<file path="src/rtl/lcd_spi_pkg.sv">
// Shared types and constants for the LCD write-bus receiver and its benches.
package lcd_spi_pkg;

  localparam int unsigned BYTE_W = 8;

  typedef enum logic {StIdle, StShift} rx_state_e;

  localparam logic [BYTE_W-1:0] CMD_NOP     = 8'h00;
  localparam logic [BYTE_W-1:0] CMD_SWRESET = 8'h01;
  localparam logic [BYTE_W-1:0] CMD_SLPOUT  = 8'h11;
  localparam logic [BYTE_W-1:0] CMD_DISPON  = 8'h29;
  localparam logic [BYTE_W-1:0] CMD_RAMWR   = 8'h2C;
  localparam logic [BYTE_W-1:0] CMD_MADCTL  = 8'h36;
  localparam logic [BYTE_W-1:0] CMD_COLMOD  = 8'h3A;
  localparam logic [BYTE_W-1:0] FRMCTR1     = 8'hB1;
  localparam logic [BYTE_W-1:0] FRMCTR2     = 8'hB2;
  localparam logic [BYTE_W-1:0] FRMCTR3     = 8'hB3;

endpackage

</file>
<file path="src/rtl/sync_bit.sv">
// N-stage single-bit synchronizer with a selectable reset value.
module sync_bit #(
  parameter int unsigned SYNC_STAGES = 2,
  parameter logic        RST_VAL     = 1'b0
) (
  input  logic CLK,
  input  logic RST,
  input  logic d_i,
  output logic q_o
);

  logic [SYNC_STAGES-1:0] sync_q;

  always_ff @(posedge CLK) begin
    if (RST) begin
      sync_q <= {SYNC_STAGES{RST_VAL}};
    end else begin
      sync_q <= {sync_q[SYNC_STAGES-2:0], d_i};
    end
  end

  assign q_o = sync_q[SYNC_STAGES-1];

endmodule

</file>
<file path="src/rtl/lcd_spi_rx.sv">
// Passive LCD write-bus receiver: oversampled SPI byte capture, command/param
// tracking and a single-entry valid/ready output register.
module lcd_spi_rx
  import lcd_spi_pkg::*;
#(
  parameter int unsigned SYNC_STAGES = 2,
  parameter int unsigned PIDX_W      = 8
) (
  input  logic              CLK,
  input  logic              RST,
  input  logic              LCD_SCL,
  input  logic              LCD_MOSI,
  input  logic              LCD_DC,
  input  logic              LCD_CS,
  input  logic              LCD_RSTN,
  output logic [BYTE_W-1:0] BYTE_DATA,
  output logic              BYTE_DC,
  output logic [BYTE_W-1:0] BYTE_CMD,
  output logic [PIDX_W-1:0] BYTE_PIDX,
  output logic              BYTE_VALID,
  input  logic              BYTE_READY,
  output logic              BUSY,
  output logic              LCD_RST_EVT,
  output logic              ERR_ABORT,
  output logic              ERR_OVF,
  input  logic              ERR_CLR
);

  localparam logic [PIDX_W-1:0] PIDX_ONE = PIDX_W'(1);
  localparam logic [PIDX_W-1:0] PIDX_MAX = '1;

  logic scl_s, mosi_s, dc_s, cs_s, rstn_s;

  // CS and RSTN reset to their inactive (high) level so reset gives BUSY=0 and no event.
  sync_bit #(.SYNC_STAGES(SYNC_STAGES), .RST_VAL(1'b0)) u_sync_scl (
    .CLK(CLK), .RST(RST), .d_i(LCD_SCL), .q_o(scl_s));
  sync_bit #(.SYNC_STAGES(SYNC_STAGES), .RST_VAL(1'b0)) u_sync_mosi (
    .CLK(CLK), .RST(RST), .d_i(LCD_MOSI), .q_o(mosi_s));
  sync_bit #(.SYNC_STAGES(SYNC_STAGES), .RST_VAL(1'b0)) u_sync_dc (
    .CLK(CLK), .RST(RST), .d_i(LCD_DC), .q_o(dc_s));
  sync_bit #(.SYNC_STAGES(SYNC_STAGES), .RST_VAL(1'b1)) u_sync_cs (
    .CLK(CLK), .RST(RST), .d_i(LCD_CS), .q_o(cs_s));
  sync_bit #(.SYNC_STAGES(SYNC_STAGES), .RST_VAL(1'b1)) u_sync_rstn (
    .CLK(CLK), .RST(RST), .d_i(LCD_RSTN), .q_o(rstn_s));

  rx_state_e         state_q;
  logic [2:0]        bit_cnt_q;
  logic [BYTE_W-1:0] shreg_q;
  logic              dc_q, done_q;
  logic              scl_prev_q, rstn_prev_q;
  logic [BYTE_W-1:0] cur_cmd_q;
  logic [PIDX_W-1:0] pidx_q;

  logic scl_rise, abort_set, accept, ovf_set;

  assign scl_rise  = scl_s & ~scl_prev_q;
  assign abort_set = rstn_s && (state_q == StShift) && cs_s && (bit_cnt_q != 3'd0);
  assign accept    = BYTE_VALID & BYTE_READY;
  assign ovf_set   = done_q & BYTE_VALID & ~BYTE_READY;
  assign BUSY      = ~cs_s;

  // Receive FSM and shifter; done_q is a one-cycle byte-complete strobe.
  always_ff @(posedge CLK) begin
    if (RST) begin
      state_q     <= StIdle;
      bit_cnt_q   <= 3'd0;
      shreg_q     <= '0;
      dc_q        <= 1'b0;
      done_q      <= 1'b0;
      scl_prev_q  <= 1'b0;
      rstn_prev_q <= 1'b1;
      LCD_RST_EVT <= 1'b0;
      ERR_ABORT   <= 1'b0;
    end else begin
      scl_prev_q  <= scl_s;
      rstn_prev_q <= rstn_s;
      LCD_RST_EVT <= rstn_prev_q & ~rstn_s;
      done_q      <= 1'b0;
      if (abort_set) begin
        ERR_ABORT <= 1'b1;
      end else if (ERR_CLR) begin
        ERR_ABORT <= 1'b0;
      end
      if (!rstn_s) begin
        state_q   <= StIdle;
        bit_cnt_q <= 3'd0;
      end else begin
        case (state_q)
          StIdle: begin
            if (!cs_s) begin
              state_q   <= StShift;
              bit_cnt_q <= 3'd0;
            end
          end
          StShift: begin
            if (cs_s) begin
              state_q   <= StIdle;
              bit_cnt_q <= 3'd0;
            end else if (scl_rise) begin
              shreg_q   <= {shreg_q[BYTE_W-2:0], mosi_s};
              bit_cnt_q <= bit_cnt_q + 3'd1;
              if (bit_cnt_q == 3'd7) begin
                dc_q   <= dc_s;
                done_q <= 1'b1;
              end
            end
          end
          default: state_q <= StIdle;
        endcase
      end
    end
  end

  // Command tracker and output holding register.
  always_ff @(posedge CLK) begin
    if (RST) begin
      cur_cmd_q  <= CMD_NOP;
      pidx_q     <= '0;
      BYTE_DATA  <= '0;
      BYTE_DC    <= 1'b0;
      BYTE_CMD   <= '0;
      BYTE_PIDX  <= '0;
      BYTE_VALID <= 1'b0;
      ERR_OVF    <= 1'b0;
    end else begin
      if (ovf_set) begin
        ERR_OVF <= 1'b1;
      end else if (ERR_CLR) begin
        ERR_OVF <= 1'b0;
      end
      if (accept) begin
        BYTE_VALID <= 1'b0;
      end
      if (done_q) begin
        if (!BYTE_VALID || accept) begin
          BYTE_VALID <= 1'b1;
          BYTE_DATA  <= shreg_q;
          BYTE_DC    <= dc_q;
          BYTE_CMD   <= dc_q ? cur_cmd_q : shreg_q;
          BYTE_PIDX  <= dc_q ? pidx_q : '0;
        end
        // Tracker advances even when the byte itself is dropped.
        if (!dc_q) begin
          cur_cmd_q <= shreg_q;
          pidx_q    <= '0;
        end else if (pidx_q != PIDX_MAX) begin
          pidx_q <= pidx_q + PIDX_ONE;
        end
      end
      if (!rstn_s) begin
        cur_cmd_q <= CMD_NOP;
        pidx_q    <= '0;
      end
    end
  end

endmodule

</file>
<file path="config.mk">
export PLATFORM = asap7
export DESIGN_NAME = lcd_spi_rx
export DESIGN_NICKNAME = d
export VERILOG_FILES = /design/src/rtl/lcd_spi_pkg.sv /design/src/rtl/sync_bit.sv /design/src/rtl/lcd_spi_rx.sv
export SDC_FILE = /design/constraint.sdc
export NUM_CORES = 1
export LEC_CHECK = 0
export BUFFER_PORTS_ARGS = -buffer_cell BUFx2_ASAP7_75t_R
export CORE_UTILIZATION = 55
export CORNER = TC
export DETAILED_ROUTE_END_ITERATION = 16
export HOLD_SLACK_MARGIN = 15.0
export PLACE_DENSITY_LB_ADDON = 0.08
export SKIP_LAST_GASP = 1
export SYNTH_ARGS = -nofsm -noshare
export SYNTH_HDL_FRONTEND = slang
export SYNTH_SLANG_ARGS = --single-unit
</file>
<file path="constraint.sdc">
# times in ps, capacitances in fF
create_clock -name CLK -period 420 [get_ports CLK]
set_input_delay 21 -clock CLK [delete_from_list [all_inputs] [get_ports CLK]]
set_output_delay 21 -clock CLK [all_outputs]
set_load 0.5 [all_outputs]
</file>
Yosys cells after proc, flatten, opt, wreduce, memory -nomap -nowiden:

Index checks and enable logic that the tools add are counted.

* $add $sub $neg: 2
* multiply operators: 0
* div/mod/pow operators: 0
* magnitude comparators: 0
* equality and inequality tests: 5
* shifts and indexed selects: 0
* multiplexer cells: 16
* bitwise operators: 11
* reductions and logical operators: 15

Operators by type and width (number)
* $mux 8: 4
* $mux 3: 3
* $add 8x1->8 const B: 1
* $mux 1: 8
* $ne 8x8->1 const B: 1
* $not 1->1: 6
* $pmux 3 s2: 1
* $reduce_and 2->1: 3
* $and 1x1->1: 5
* $reduce_and 5->1: 1
* $reduce_or 5->1: 1
* $reduce_and 4->1: 1
* $reduce_bool 2->1: 2
* $add 3x1->3 const B: 1
* $eq 3x3->1 const B: 1
* $logic_and 1x1->1: 3
* $ne 3x1->1 const B: 1
* $reduce_bool 3->1: 1
* $ne 2x1->1 const B: 1
* $ne 2x2->1 const B: 1
* $reduce_or 2->1: 1
* $logic_not 1->1: 1
* $logic_or 1x1->1: 1

* register bits after elaboration: 71
* bits in latches: 0
* memory bits (writable): 0
* memory bits (read-only): 0
* input port bits: 9
* output and inout bits: 30
* word-level logic and storage cells: 71
* memories: 0

Logic depth before layout (Yosys ltp):

Gate-level depths: netlist of run 1.

* depth in word-level cells: 5
* gate-level depth with buffers: 5
* depth with buffers taken out: 4

Cells and area by module:

Synthesis of run 1 repeated with hierarchy kept, for this count alone.

* cell total of the unflattened synthesis: 336
* area total of the unflattened synthesis: 45.460 um2

Modules (own cells, without submodules)
* lcd_spi_rx: times used 1, cells each 306, area each 40.693 um2, sequential area each 17.788 um2
* sync_bit at u_sync_dc ...: times used 3, cells each 6, area each 0.919 um2, sequential area each 0.583 um2
* sync_bit at u_sync_cs ...: times used 2, cells each 6, area each 1.006 um2, sequential area each 0.583 um2

Worst setup path after synthesis of run 1:

Ideal clock, no wire load.

* path type: register -> register
* start: register pidx_q[2]
* end: register pidx_q[5]
* library setup time: 20.1 ps
* arrival time: 223.0 ps
* data required time: 399.9 ps
* slack: 176.9 ps
* cell stages (with the launch flop): 5
* path buffers: 0
* period minus slack after synthesis: 243.1 ps
* cells stage by stage: DFFHQNx1 OR4x2 OR5x1 OA211x2 NOR2x2

* word-level cells in the longest chain between the ends: 3
* elaborated cells between the ends (all ways): 6
* those cells by class: add/sub (1); eq/ne (2); mux (2); reduce/logical (1)

RTL lines
* start, declared: RTL line lcd_spi_rx.sv:52 `logic [PIDX_W-1:0] pidx_q;`
* start signal, assigned: RTL line lcd_spi_rx.sv:147 `pidx_q <= pidx_q + PIDX_ONE;`
* $add 8x1->8 / $ne 8x8->1 (equally long branches): RTL line lcd_spi_rx.sv:147, lcd_spi_rx.sv:146
* $mux 8 / $ne 2x1->1 (equally long branches)
* $mux 8 / $reduce_and 2->1 (equally long branches)

Parallel ways exist; a longest one is shown, timed or not. The select of a mux whose other input is x is not followed.
A chain may end at the register's enable or synchronous reset.

Worst setup path in the final report of run 1:

* start: register done_q
* end: register BYTE_CMD[3]

* word-level cells in the longest chain between the ends: 1

RTL lines
* start, declared: RTL line lcd_spi_rx.sv:49 `logic dc_q, done_q;`
* start signal, assigned: RTL line lcd_spi_rx.sv:69 `done_q <= 1'b0;`
* start signal, assigned: RTL line lcd_spi_rx.sv:78 `done_q <= 1'b0;`
* start signal, assigned: RTL line lcd_spi_rx.sv:104 `done_q <= 1'b1;`
* $reduce_and 2->1 (no source line)
* end signal, assigned: RTL line lcd_spi_rx.sv:139 `BYTE_CMD <= dc_q ? cur_cmd_q : shreg_q;`
* end, declared: RTL line lcd_spi_rx.sv:18 `output logic [BYTE_W-1:0] BYTE_CMD,`

No other way between the ends.

==> impl_metrics.py, run 1 <==
metrics = {
    "timing": {
        "timing.final.hold_violations": 0,
        "setup_violations": 0,
        "fmax_mhz": 3031,
        "drv_slew": 0,
        "rsz0062_at_grt": "false",
        "slew_headroom_pct": 42.88,
        "fin_crit_sh_pct": 78.55,
        "fin_skew_ps": 5.802,
        "tns_ps": 0,
        "worst_pin_slew_ps": 182.8,
        "fin_crit_ps": 329.9,
    },
    "logic_synthesis": {
        "synthTopCellsByArea": "DFFHQNx1, OA211x2, INVx1",
        "synth.most_common_cell": "DFFHQNx1",
        "synth_common_cells": "DFFHQNx1, INVx1, OA211x2, NAND2x1, OR3x1",
        "netlist_area_um2": 44.27,
        "yosys_warnings": 1,
        "ys_seq_area_share_pct": 46.77,
        "synth_top_area_share_pct": 46.77,
        "synth_top_area_cell": "DFFHQNx1",
        "syn-num-nets": 342,
        "ys_seq_elements": 71,
        "ys.flop_type": "DFFHQNx1",
        "syn_inst": 333,
        "syn_avg_cell_area_um2": 0.1329,
        "synth.distinct_cells": 28,
        "async_flop_share_pct": 0,
    },
    "flow_run": {
        "drv_cap": 0,
    },
    "die": {
        "fp.dieW_um": 10.97,
        "initial_core_util_pct": 57.50,
        "die_y_um": 10.97,
        "die_area_um2": 120.4,
        "core_region_area_um2": 76.98,
        "row_count": 32,
        "io_pins": 39,
    },
    "detailed_routing": {
        "drtPass1Iterations": 4,
        "ant_nets": 0,
        "top_layer": "M5",
        "wl_m2_um": 299,
        "drcViolationCount": 0,
        "vias": 2947,
        "drt_iter0_drc": 72,
        "wl_m4_um": 57,
        "wl_per_cell_um": 1.661,
        "wl_m3_um": 369,
        "routed_wl_um": 754,
        "avgViaCountPerCell": 6.491,
    },
    "final_layout": {
        "drive_gt1_share_pct": 38.21,
        "finish.utilization_pct": 65.45,
        "nets": 394,
        "syn2layout_area_growth_pct": 13.83,
        "diodes": 0,
    },
    "pwr": {
        "power.density_mw_per_mm2": 6419,
        "seq_power_share_pct": 62.1,
        "ir_worst_vdd_uv": 1721,
        "clockPowerShare_pct": 34.3,
        "switchingPower_uw": 75.77,
        "internal_power_uw": 247.6,
        "swShare_pct": 23.42,
        "p_total_uw": 323.4,
        "power_frac_comb_pct": 3.7,
        "p_leak_uw": 0.04726,
    },
    "worst_setup_path": {
        "critPathMaxFanout": 23,
        "worst-setup-path-type": "flip-flop to flip-flop",
        "end_kind": "flip-flop",
        "cp-start-kind": "flip-flop",
        "crit_arrival_ps": 377,
        "required_ps": 467,
    },
    "clock_network": {
        "cts_resized": 0,
        "htree_levels": 3,
        "clock_latency_ps": 64,
        "cts_setup_buffers": 0,
        "cts.sinks": 71,
        "cts_tree": "done",
        "root_buffer": "BUFx2",
        "cts_inserted_buffers": 9,
        "clk_pin_slew_worst_paths_ps": 34,
        "max-clock-path-buffers": 2,
    },
    "hold_path": {
        "hp-class": "input port to flip-flop",
    },
    "global_route": {
        "first_global_vias": 2894,
        "grt_first_pass_wirelength_um": 1247,
        "grt_max_degree": 28,
        "grt_overflow_total": 0,
        "grtUsageTotal_pct": 7.940,
    },
    "placement": {
        "post-dp-hpwl_um": 509.1,
        "gp_congestion": 0.5358,
        "port-buffer-count": 38,
    },
    "run_status": {
        "status": "completed",
    },
}
[registers in the layout, indices dropped and copies added, names as in the netlist, 2 cells and up]
| name | flops |
|---|---|
| u_sync_rstn.sync_q | 2 |
| u_sync_cs.sync_q | 2 |
| u_sync_dc.sync_q | 2 |
| u_sync_mosi.sync_q | 2 |
| BYTE_PIDX | 8 |
| BYTE_CMD | 8 |
| shreg_q | 8 |
| pidx_q | 8 |
| BYTE_DATA | 8 |
| cur_cmd_q | 8 |
| bit_cnt_q | 3 |
| u_sync_scl.sync_q | 2 |
[power groups by stage]
| stage | clock, uW | combinational (uW) | sequential, uW |
|---|---|---|---|
| after global placement | 0 | 8.70 | 210 |
| final | 111 | 11.8 | 201 |
| after detailed placement | 0 | 8.77 | 210 |
| after floorplan | 0 | 7.10 | 210 |
| after CTS | 112 | 11.8 | 201 |
| after global routing | 117 | 12.4 | 201 |
[stage by stage]
stage,hold slack [ps],cell area (um^2),cells,setup WS [ps]
final,21.09,50.39,454,90.09
after global routing,17.59,50.39,454,75.10
after CTS,20.01,50.39,454,93.58
after detailed placement,43.86,47.44,416,105.0
after global placement,43.55,47.44,416,108.1
after floorplan,27.05,44.26,333,176.9
[kinds of logic after synthesis]
group | Yosys count | synth area share (%)
DFF | 71 | 46.77
xor gates and xnor gates | 1 | 0.3623
and+or+nand+nor | 110 | 22.63
buffers and inverters | 77 | 9.124
AOI/OAI and AO/OA | 74 | 21.11
[metal layers]
metal	GRT usage, %	vias up
M1	-	1215
M2	16.80	1559
M3	16.24	140
M4	2.445	33
M5	3.121	0
M6	0	0
M7	0	-
[layout by cell type (no fill, tap or decap)]
master    instances
BUFx3             1
OR2x2            13
OR3x1            26
AOI211x1         11
AND5x1            2
NOR2x1           15
NOR3x1            1
AOI21x1           9
OA211x2          36
AOI22x1           1
OA31x2            2
AOI221x1          1
XOR2x2            1
AND3x1            6
OR5x1             3
OA21x2            7
AND2x2           10
INVx1            57
NAND2x1          27
AND4x1            1
INVx3             2
OR4x2             2
DFFHQNx1         71
NOR2x2            1
OR4x1             3
AO21x1            5
BUFx2            70
BUFx4f            4
OAI21x1           2
[critical path, stage by stage (launching register included)]
cell	delay [ps]
DFFHQNx1	114
NOR2x1	101
OA211x2	77
AOI211x1	15
[layout make-up]
| cell class | instances | area [um^2] |
|---|---|---|
| Clock buffer | 14 | 1.196 |
| Inverter | 57 | 2.493 |
| Tap cell | 64 | 1.866 |
| Sequential cell | 71 | 20.70 |
| Timing Repair Buffer | 61 | 4.461 |
| Fill cell | 441 | 26.59 |
| Multi-Input combinational cell | 185 | 19.52 |
| Clock inverter | 2 | 0.1458 |
[final timing paths]
check	start	end	slack, ps	cells after the start
max	done_q	BYTE_CMD[3]	90	3
min	LCD_DC	u_sync_dc.sync_q[0]	21	5
max reg2reg	done_q	BYTE_CMD[3]	90	3
min reg2reg	u_sync_scl.sync_q[0]	u_sync_scl.sync_q[1]	44	1
[what timing repair did]
item	CTS	global route
hold endpoints to repair	19	0
setup endpoints to repair	0	0
hold buffers	22	0
Note: power is estimated with default switching activity, not from simulation.
==> inputs of run 2 (changes only) <==
CORE_UTILIZATION = 53   (was 55)
clock period = 282 ps   (was 420 ps; I/O delays follow)
==> run 2 against run 1 <==
Via count rose by 3.0%. Count of clock-buffer cells in the layout is 1 higher. Utilization fell by 0.16 points. Worst setup slack worse by 71 ps. Sequential share of layout area decreased by 1.9 points. Largest cell class unchanged. Largest power group unchanged.
==> impl_metrics.py, run 2 (synthesized netlist as in run 1, its figures left out) <==
metrics = {
    "clock_network": {
        "cts_tree": "done",
        "clock_latency_ps": 64,
        "clk_pin_slew_worst_paths_ps": 36,
        "cts.sinks": 71,
        "cts_resized": 0,
        "holdBufCountCts": 28,
        "cts_inserted_buffers": 9,
        "cts_setup_buffers": 0,
        "root_buffer": "BUFx2",
        "max-clock-path-buffers": 2,
        "htree_levels": 3,
    },
    "worst_setup_path": {
        "crit_arrival_ps": 314,
        "crit_buf_inv": 1,
        "cp_cell_sequence": "NOR2x1 > BUFx3 > NAND2x1 > OA211x2",
        "cp-start-kind": "flip-flop",
        "required_ps": 333,
        "cp.depth": 4,
        "reg2reg_depth": 4,
        "critical-path-slowest-cell": "DFFHQNx1",
        "critPathMaxFanout": 17,
        "reg2reg_slack_ps": 19,
        "worst-setup-path-type": "flip-flop to flip-flop",
        "reg2reg_from": "done_q",
        "r2r-end": "BYTE_DATA[2]",
        "worstSetupEndpoint": "BYTE_DATA[2]",
        "crit_path_start": "done_q",
        "critPathMaxStageDelay_ps": 92,
        "path_delay_family": "flip-flops",
        "end_kind": "flip-flop",
    },
    "timing": {
        "fin_crit_sh_pct": 93.13,
        "setup_violations": 0,
        "fin_skew_ps": 6.347,
        "drv_slew": 0,
        "tns_ps": 0,
        "timing.final.hold_violations": 0,
        "postLayoutSetupSlackWorst_ps": 19.36,
        "fmax_mhz": 3808,
        "fin_crit_ps": 262.6,
        "rsz0062_at_grt": "false",
        "slew_headroom_pct": 46.39,
        "worst_pin_slew_ps": 171.6,
    },
    "final_layout": {
        "multi_input_area_um2": 19.52,
        "drive_gt1_share_pct": 41.36,
        "nets": 416,
        "finish.utilization_pct": 65.30,
        "syn2layout_area_growth_pct": 19.24,
        "fillers": 464,
        "seq_area_um2": 20.70,
        "final_cell_area_um2": 52.78,
        "diodes": 0,
        "final_common_cell": "BUFx2",
        "layout_common_cells": "BUFx2, DFFHQNx1, INVx1",
    },
    "pwr": {
        "power.density_mw_per_mm2": 10300,
        "ir_worst_vdd_uv": 4008,
        "p_leak_uw": 0.05148,
    },
    "detailed_routing": {
        "avgViaCountPerCell": 6.361,
        "drcViolationCount": 0,
        "drtPass1Iterations": 4,
        "drt_iter0_drc": 73,
        "wl_m2_um": 307,
        "ant_nets": 0,
        "wl_per_cell_um": 1.625,
        "vias": 3034,
        "wl_m4_um": 41,
        "wl_m3_um": 396,
        "routed_wl_um": 775,
    },
    "placement": {
        "post-dp-hpwl_um": 531.7,
        "dp_slack_ps": 20.86,
        "dpl-instance-area_um2": 48.55,
        "gp_congestion": 0.5417,
        "port-buffer-count": 38,
    },
    "global_route": {
        "first_global_vias": 2977,
        "grtUsageTotal_pct": 8.094,
        "grt_first_pass_wirelength_um": 1303,
        "grt_overflow_total": 0,
        "grt_max_degree": 27,
    },
    "flow_run": {
        "drv_cap": 0,
    },
    "die": {
        "die_y_um": 11.14,
        "io_pins": 39,
        "fp.dieW_um": 11.14,
        "die_area_um2": 124.1,
        "initial_core_util_pct": 54.76,
        "row_count": 33,
        "core_region_area_um2": 80.83,
    },
    "hold_path": {
        "hp-class": "input port to flip-flop",
    },
    "run_status": {
        "status": "completed",
    },
}
==> run 2: worst min-delay path by stage <==
| stage | from | end | slack [ps] | depth (start not counted) |
|---|---|---|---|---|
| 6_report | ERR_CLR | ERR_OVF | 20 | 6 |
| 5_1_grt | ERR_CLR | ERR_OVF | 19 | 6 |
| 4_1_cts | LCD_SCL | u_sync_scl.sync_q[0] | 15 | 5 |
| 3_5_place_dp | LCD_MOSI | u_sync_mosi.sync_q[0] | 37 | 2 |
| 3_3_place_gp | LCD_DC | u_sync_dc.sync_q[0] | 37 | 2 |
| 2_1_floorplan | LCD_DC | u_sync_dc.sync_q[0] | 20 | 1 |
==> run 2: routing by layer <==
metal	vias up	part of all wire (%)	track usage (%)
M7	-	0	0
M6	0	0	0
M5	0	4.0	2.985
M4	38	5.3	2.482
M3	109	51	16.98
M2	1629	40	16.81
M1	1258	-	-
==> run 2: metrics by stage <==
step / power (uW) / hold WS, ps / cells
finish: 543.6 / 19.53 / 477
global route: 554.2 / 18.57 / 477
global placement: 325.8 / 36.65 / 430
CTS: 543.3 / 15.24 / 473
floorplan: 322.7 / 20.15 / 333
detailed placement: 325.9 / 36.79 / 430
==> run 2: worst register-to-register path: cells and delay by family (launching register included) <==
kind                   cells  stage delay (ps)
AO/OA/AOI/OAI              1               29
buffers and inverters      1               47
flip-flops                 1               92
AND/OR/NAND/NOR            2               84
==> run 2: power breakdown <==
part | switching, uW | internal, uW
sequential | 1.56 | 297
combinational | 10.7 | 9.64
clock | 103 | 121
==> run 2: area by class of cell <==
type,instances,share of cell area [%]
Sequential cell,71,39.23
Multi-Input combinational cell,185,36.99
Timing Repair Buffer,83,11.82
Inverter,57,4.724
Tap cell,66,3.646
Clock buffer,15,3.591
==> inputs of run 3 (changes only) <==
SYNTH_HIERARCHICAL = 1   (was unset)
SYNTH_MINIMUM_KEEP_SIZE = 0   (was unset)
==> run 3 against run 2 <==
Count of clock-buffer cells in the layout down 2. First-iteration DRC count fell by 14%. Via count is 2.7% lower. Clock power shrank 5%. Wire length fell by 3.6%. Sequential share of layout area shrank 0.50 points. Cell count increased by 0.63%. Total power is 1.5% lower. Fmax increased by 8.0%. Critical path type unchanged. Critical endpoint is now BYTE_PIDX[7]. Largest cell class unchanged.
==> impl_metrics.py, run 3 <==
metrics = {
    "worst_setup_path": {
        "critPathMostFrequentCell": "NOR2x1",
        "crit_buf_inv": 1,
        "cp_cell_sequence": "NOR2x1 > BUFx3 > OA21x2 > NOR2x1",
        "end_kind": "flip-flop",
        "reg2reg_slack_ps": 39,
        "reg2reg_depth": 4,
        "critical-path-slowest-cell": "DFFHQNx1",
        "cp-start-kind": "flip-flop",
        "critPathMaxFanout": 11,
        "cp.depth": 4,
        "crit_arrival_ps": 291,
        "path_delay_family": "flip-flops",
        "worst-setup-path-type": "flip-flop to flip-flop",
        "critPathMaxStageDelay_ps": 95,
        "required_ps": 330,
    },
    "logic_synthesis": {
        "synth_common_cells": "DFFHQNx1, INVx1, OA211x2, NAND2x1, OR3x1",
        "async_flop_share_pct": 0,
        "ys_seq_area_share_pct": 45.54,
        "syn-num-nets": 345,
        "ys.flop_type": "DFFHQNx1",
        "synthTopCellsByArea": "DFFHQNx1, OA211x2, INVx1",
        "synth.distinct_cells": 38,
        "syn_avg_cell_area_um2": 0.1353,
        "ys_seq_elements": 71,
        "synth_top_area_share_pct": 45.54,
        "synth_top_area_cell": "DFFHQNx1",
        "netlist_area_um2": 45.46,
        "yosys_warnings": 37,
        "synth.most_common_cell": "DFFHQNx1",
        "syn_inst": 336,
    },
    "placement": {
        "dpl-instance-area_um2": 49.30,
        "port-buffer-count": 38,
        "post-dp-hpwl_um": 520.9,
        "dp_slack_ps": 42.78,
        "gp_congestion": 0.5305,
    },
    "run_status": {
        "status": "completed",
    },
    "timing": {
        "fin_crit_sh_pct": 86.23,
        "slew_headroom_pct": 58.68,
        "drv_slew": 0,
        "fin_crit_ps": 243.2,
        "postLayoutSetupSlackWorst_ps": 38.83,
        "fmax_mhz": 4112,
        "rsz0062_at_grt": "false",
        "timing.final.hold_violations": 0,
        "worst_pin_slew_ps": 132.2,
        "setup_violations": 0,
        "tns_ps": 0,
        "fin_skew_ps": 6.192,
    },
    "final_layout": {
        "final_cell_area_um2": 53.46,
        "syn2layout_area_growth_pct": 17.61,
        "nets": 416,
        "diodes": 0,
        "drive_gt1_share_pct": 43.93,
        "layout_common_cells": "BUFx2, DFFHQNx1, INVx1",
        "finish.utilization_pct": 63.07,
        "final_common_cell": "BUFx2",
    },
    "clock_network": {
        "cts_tree": "done",
        "cts_resized": 0,
        "clk_pin_slew_worst_paths_ps": 35,
        "htree_levels": 3,
        "cts_setup_buffers": 0,
        "clock_latency_ps": 64,
        "cts.sinks": 71,
        "root_buffer": "BUFx2",
        "max-clock-path-buffers": 2,
        "holdBufCountCts": 28,
        "cts_inserted_buffers": 9,
    },
    "pwr": {
        "power.density_mw_per_mm2": 10020,
        "ir_worst_vdd_uv": 3202,
        "p_leak_uw": 0.05174,
    },
    "detailed_routing": {
        "drt_iter0_drc": 63,
        "drtPass1Iterations": 3,
        "vias": 2953,
        "ant_nets": 0,
        "routed_wl_um": 747,
        "avgViaCountPerCell": 6.152,
        "wl_per_cell_um": 1.556,
        "drcViolationCount": 0,
    },
    "global_route": {
        "first_global_vias": 2762,
        "grtUsageTotal_pct": 7.614,
        "grt_max_degree": 32,
        "grt_overflow_total": 0,
        "grt_first_pass_wirelength_um": 1231,
    },
    "die": {
        "fp.dieW_um": 11.26,
        "die_y_um": 11.26,
        "io_pins": 39,
        "row_count": 34,
        "initial_core_util_pct": 53.63,
        "core_region_area_um2": 84.77,
        "die_area_um2": 126.8,
    },
    "hold_path": {
        "hold_depth": 6,
        "hp-class": "input port to flip-flop",
    },
    "flow_run": {
        "drv_cap": 0,
    },
}
==> run 3: final timing paths <==
| kind | from | endpoint |
|---|---|---|
| max reg2reg | done_q | BYTE_PIDX[7] |
| min | BYTE_READY | BYTE_PIDX[7] |
| max | done_q | BYTE_PIDX[7] |
| min reg2reg | u_sync_cs/sync_q[0] | u_sync_cs/sync_q[1] |
==> run 3: final cells by class <==
class | count | area [um^2]
inverter | 59 | 2.683
tap | 68 | 1.983
sequential | 71 | 20.70
clock buffer | 13 | 1.618
multi-input combinational | 187 | 20.31
clock inverter | 3 | 0.2187
timing repair buffer | 79 | 5.949
fill | 453 | 31.30
==> run 3: logic make-up after synthesis <==
group           Yosys count  share of synthesized area, %
simple gates            113                         24.21
buf+inv                  78                         9.782
compound gates           73                         20.11
flops                    71                         45.54
xor+xnor                  1                        0.3528
==> run 3: where the power goes <==
group          internal, uW  total [uW]  switching, uW
Clock                   107         213            106
Combinational          11.5        23.9           12.4
Sequential              297         298           1.22
==> run 3: through the flow <==
step | cells | total power (uW) | hold WS (ps)
floorplan | 336 | 324.1 | 9.600
global placement | 432 | 329.0 | 37.72
detailed placement | 432 | 329.1 | 38.00
CTS | 476 | 536.9 | 15.11
global route | 480 | 547.8 | 24.98
finish | 480 | 535.7 | 25.08
==> run 3: worst min-delay path, delay by kind of cell <==
| family | cells | cell delay [ps] |
|---|---|---|
| and+or+nand+nor | 3 | 42 |
| buffers and inverters | 2 | 33 |
| AOI/OAI and AO/OA | 1 | 18 |
==> run 3: layer usage <==
layer	global-route usage, %	vias to the layer above	wire, um
M1	-	1258	-
M2	16.58	1566	311
M3	14.90	104	358
M4	3.261	25	55
M5	2.580	0	22
M6	0	0	0
M7	0	-	0
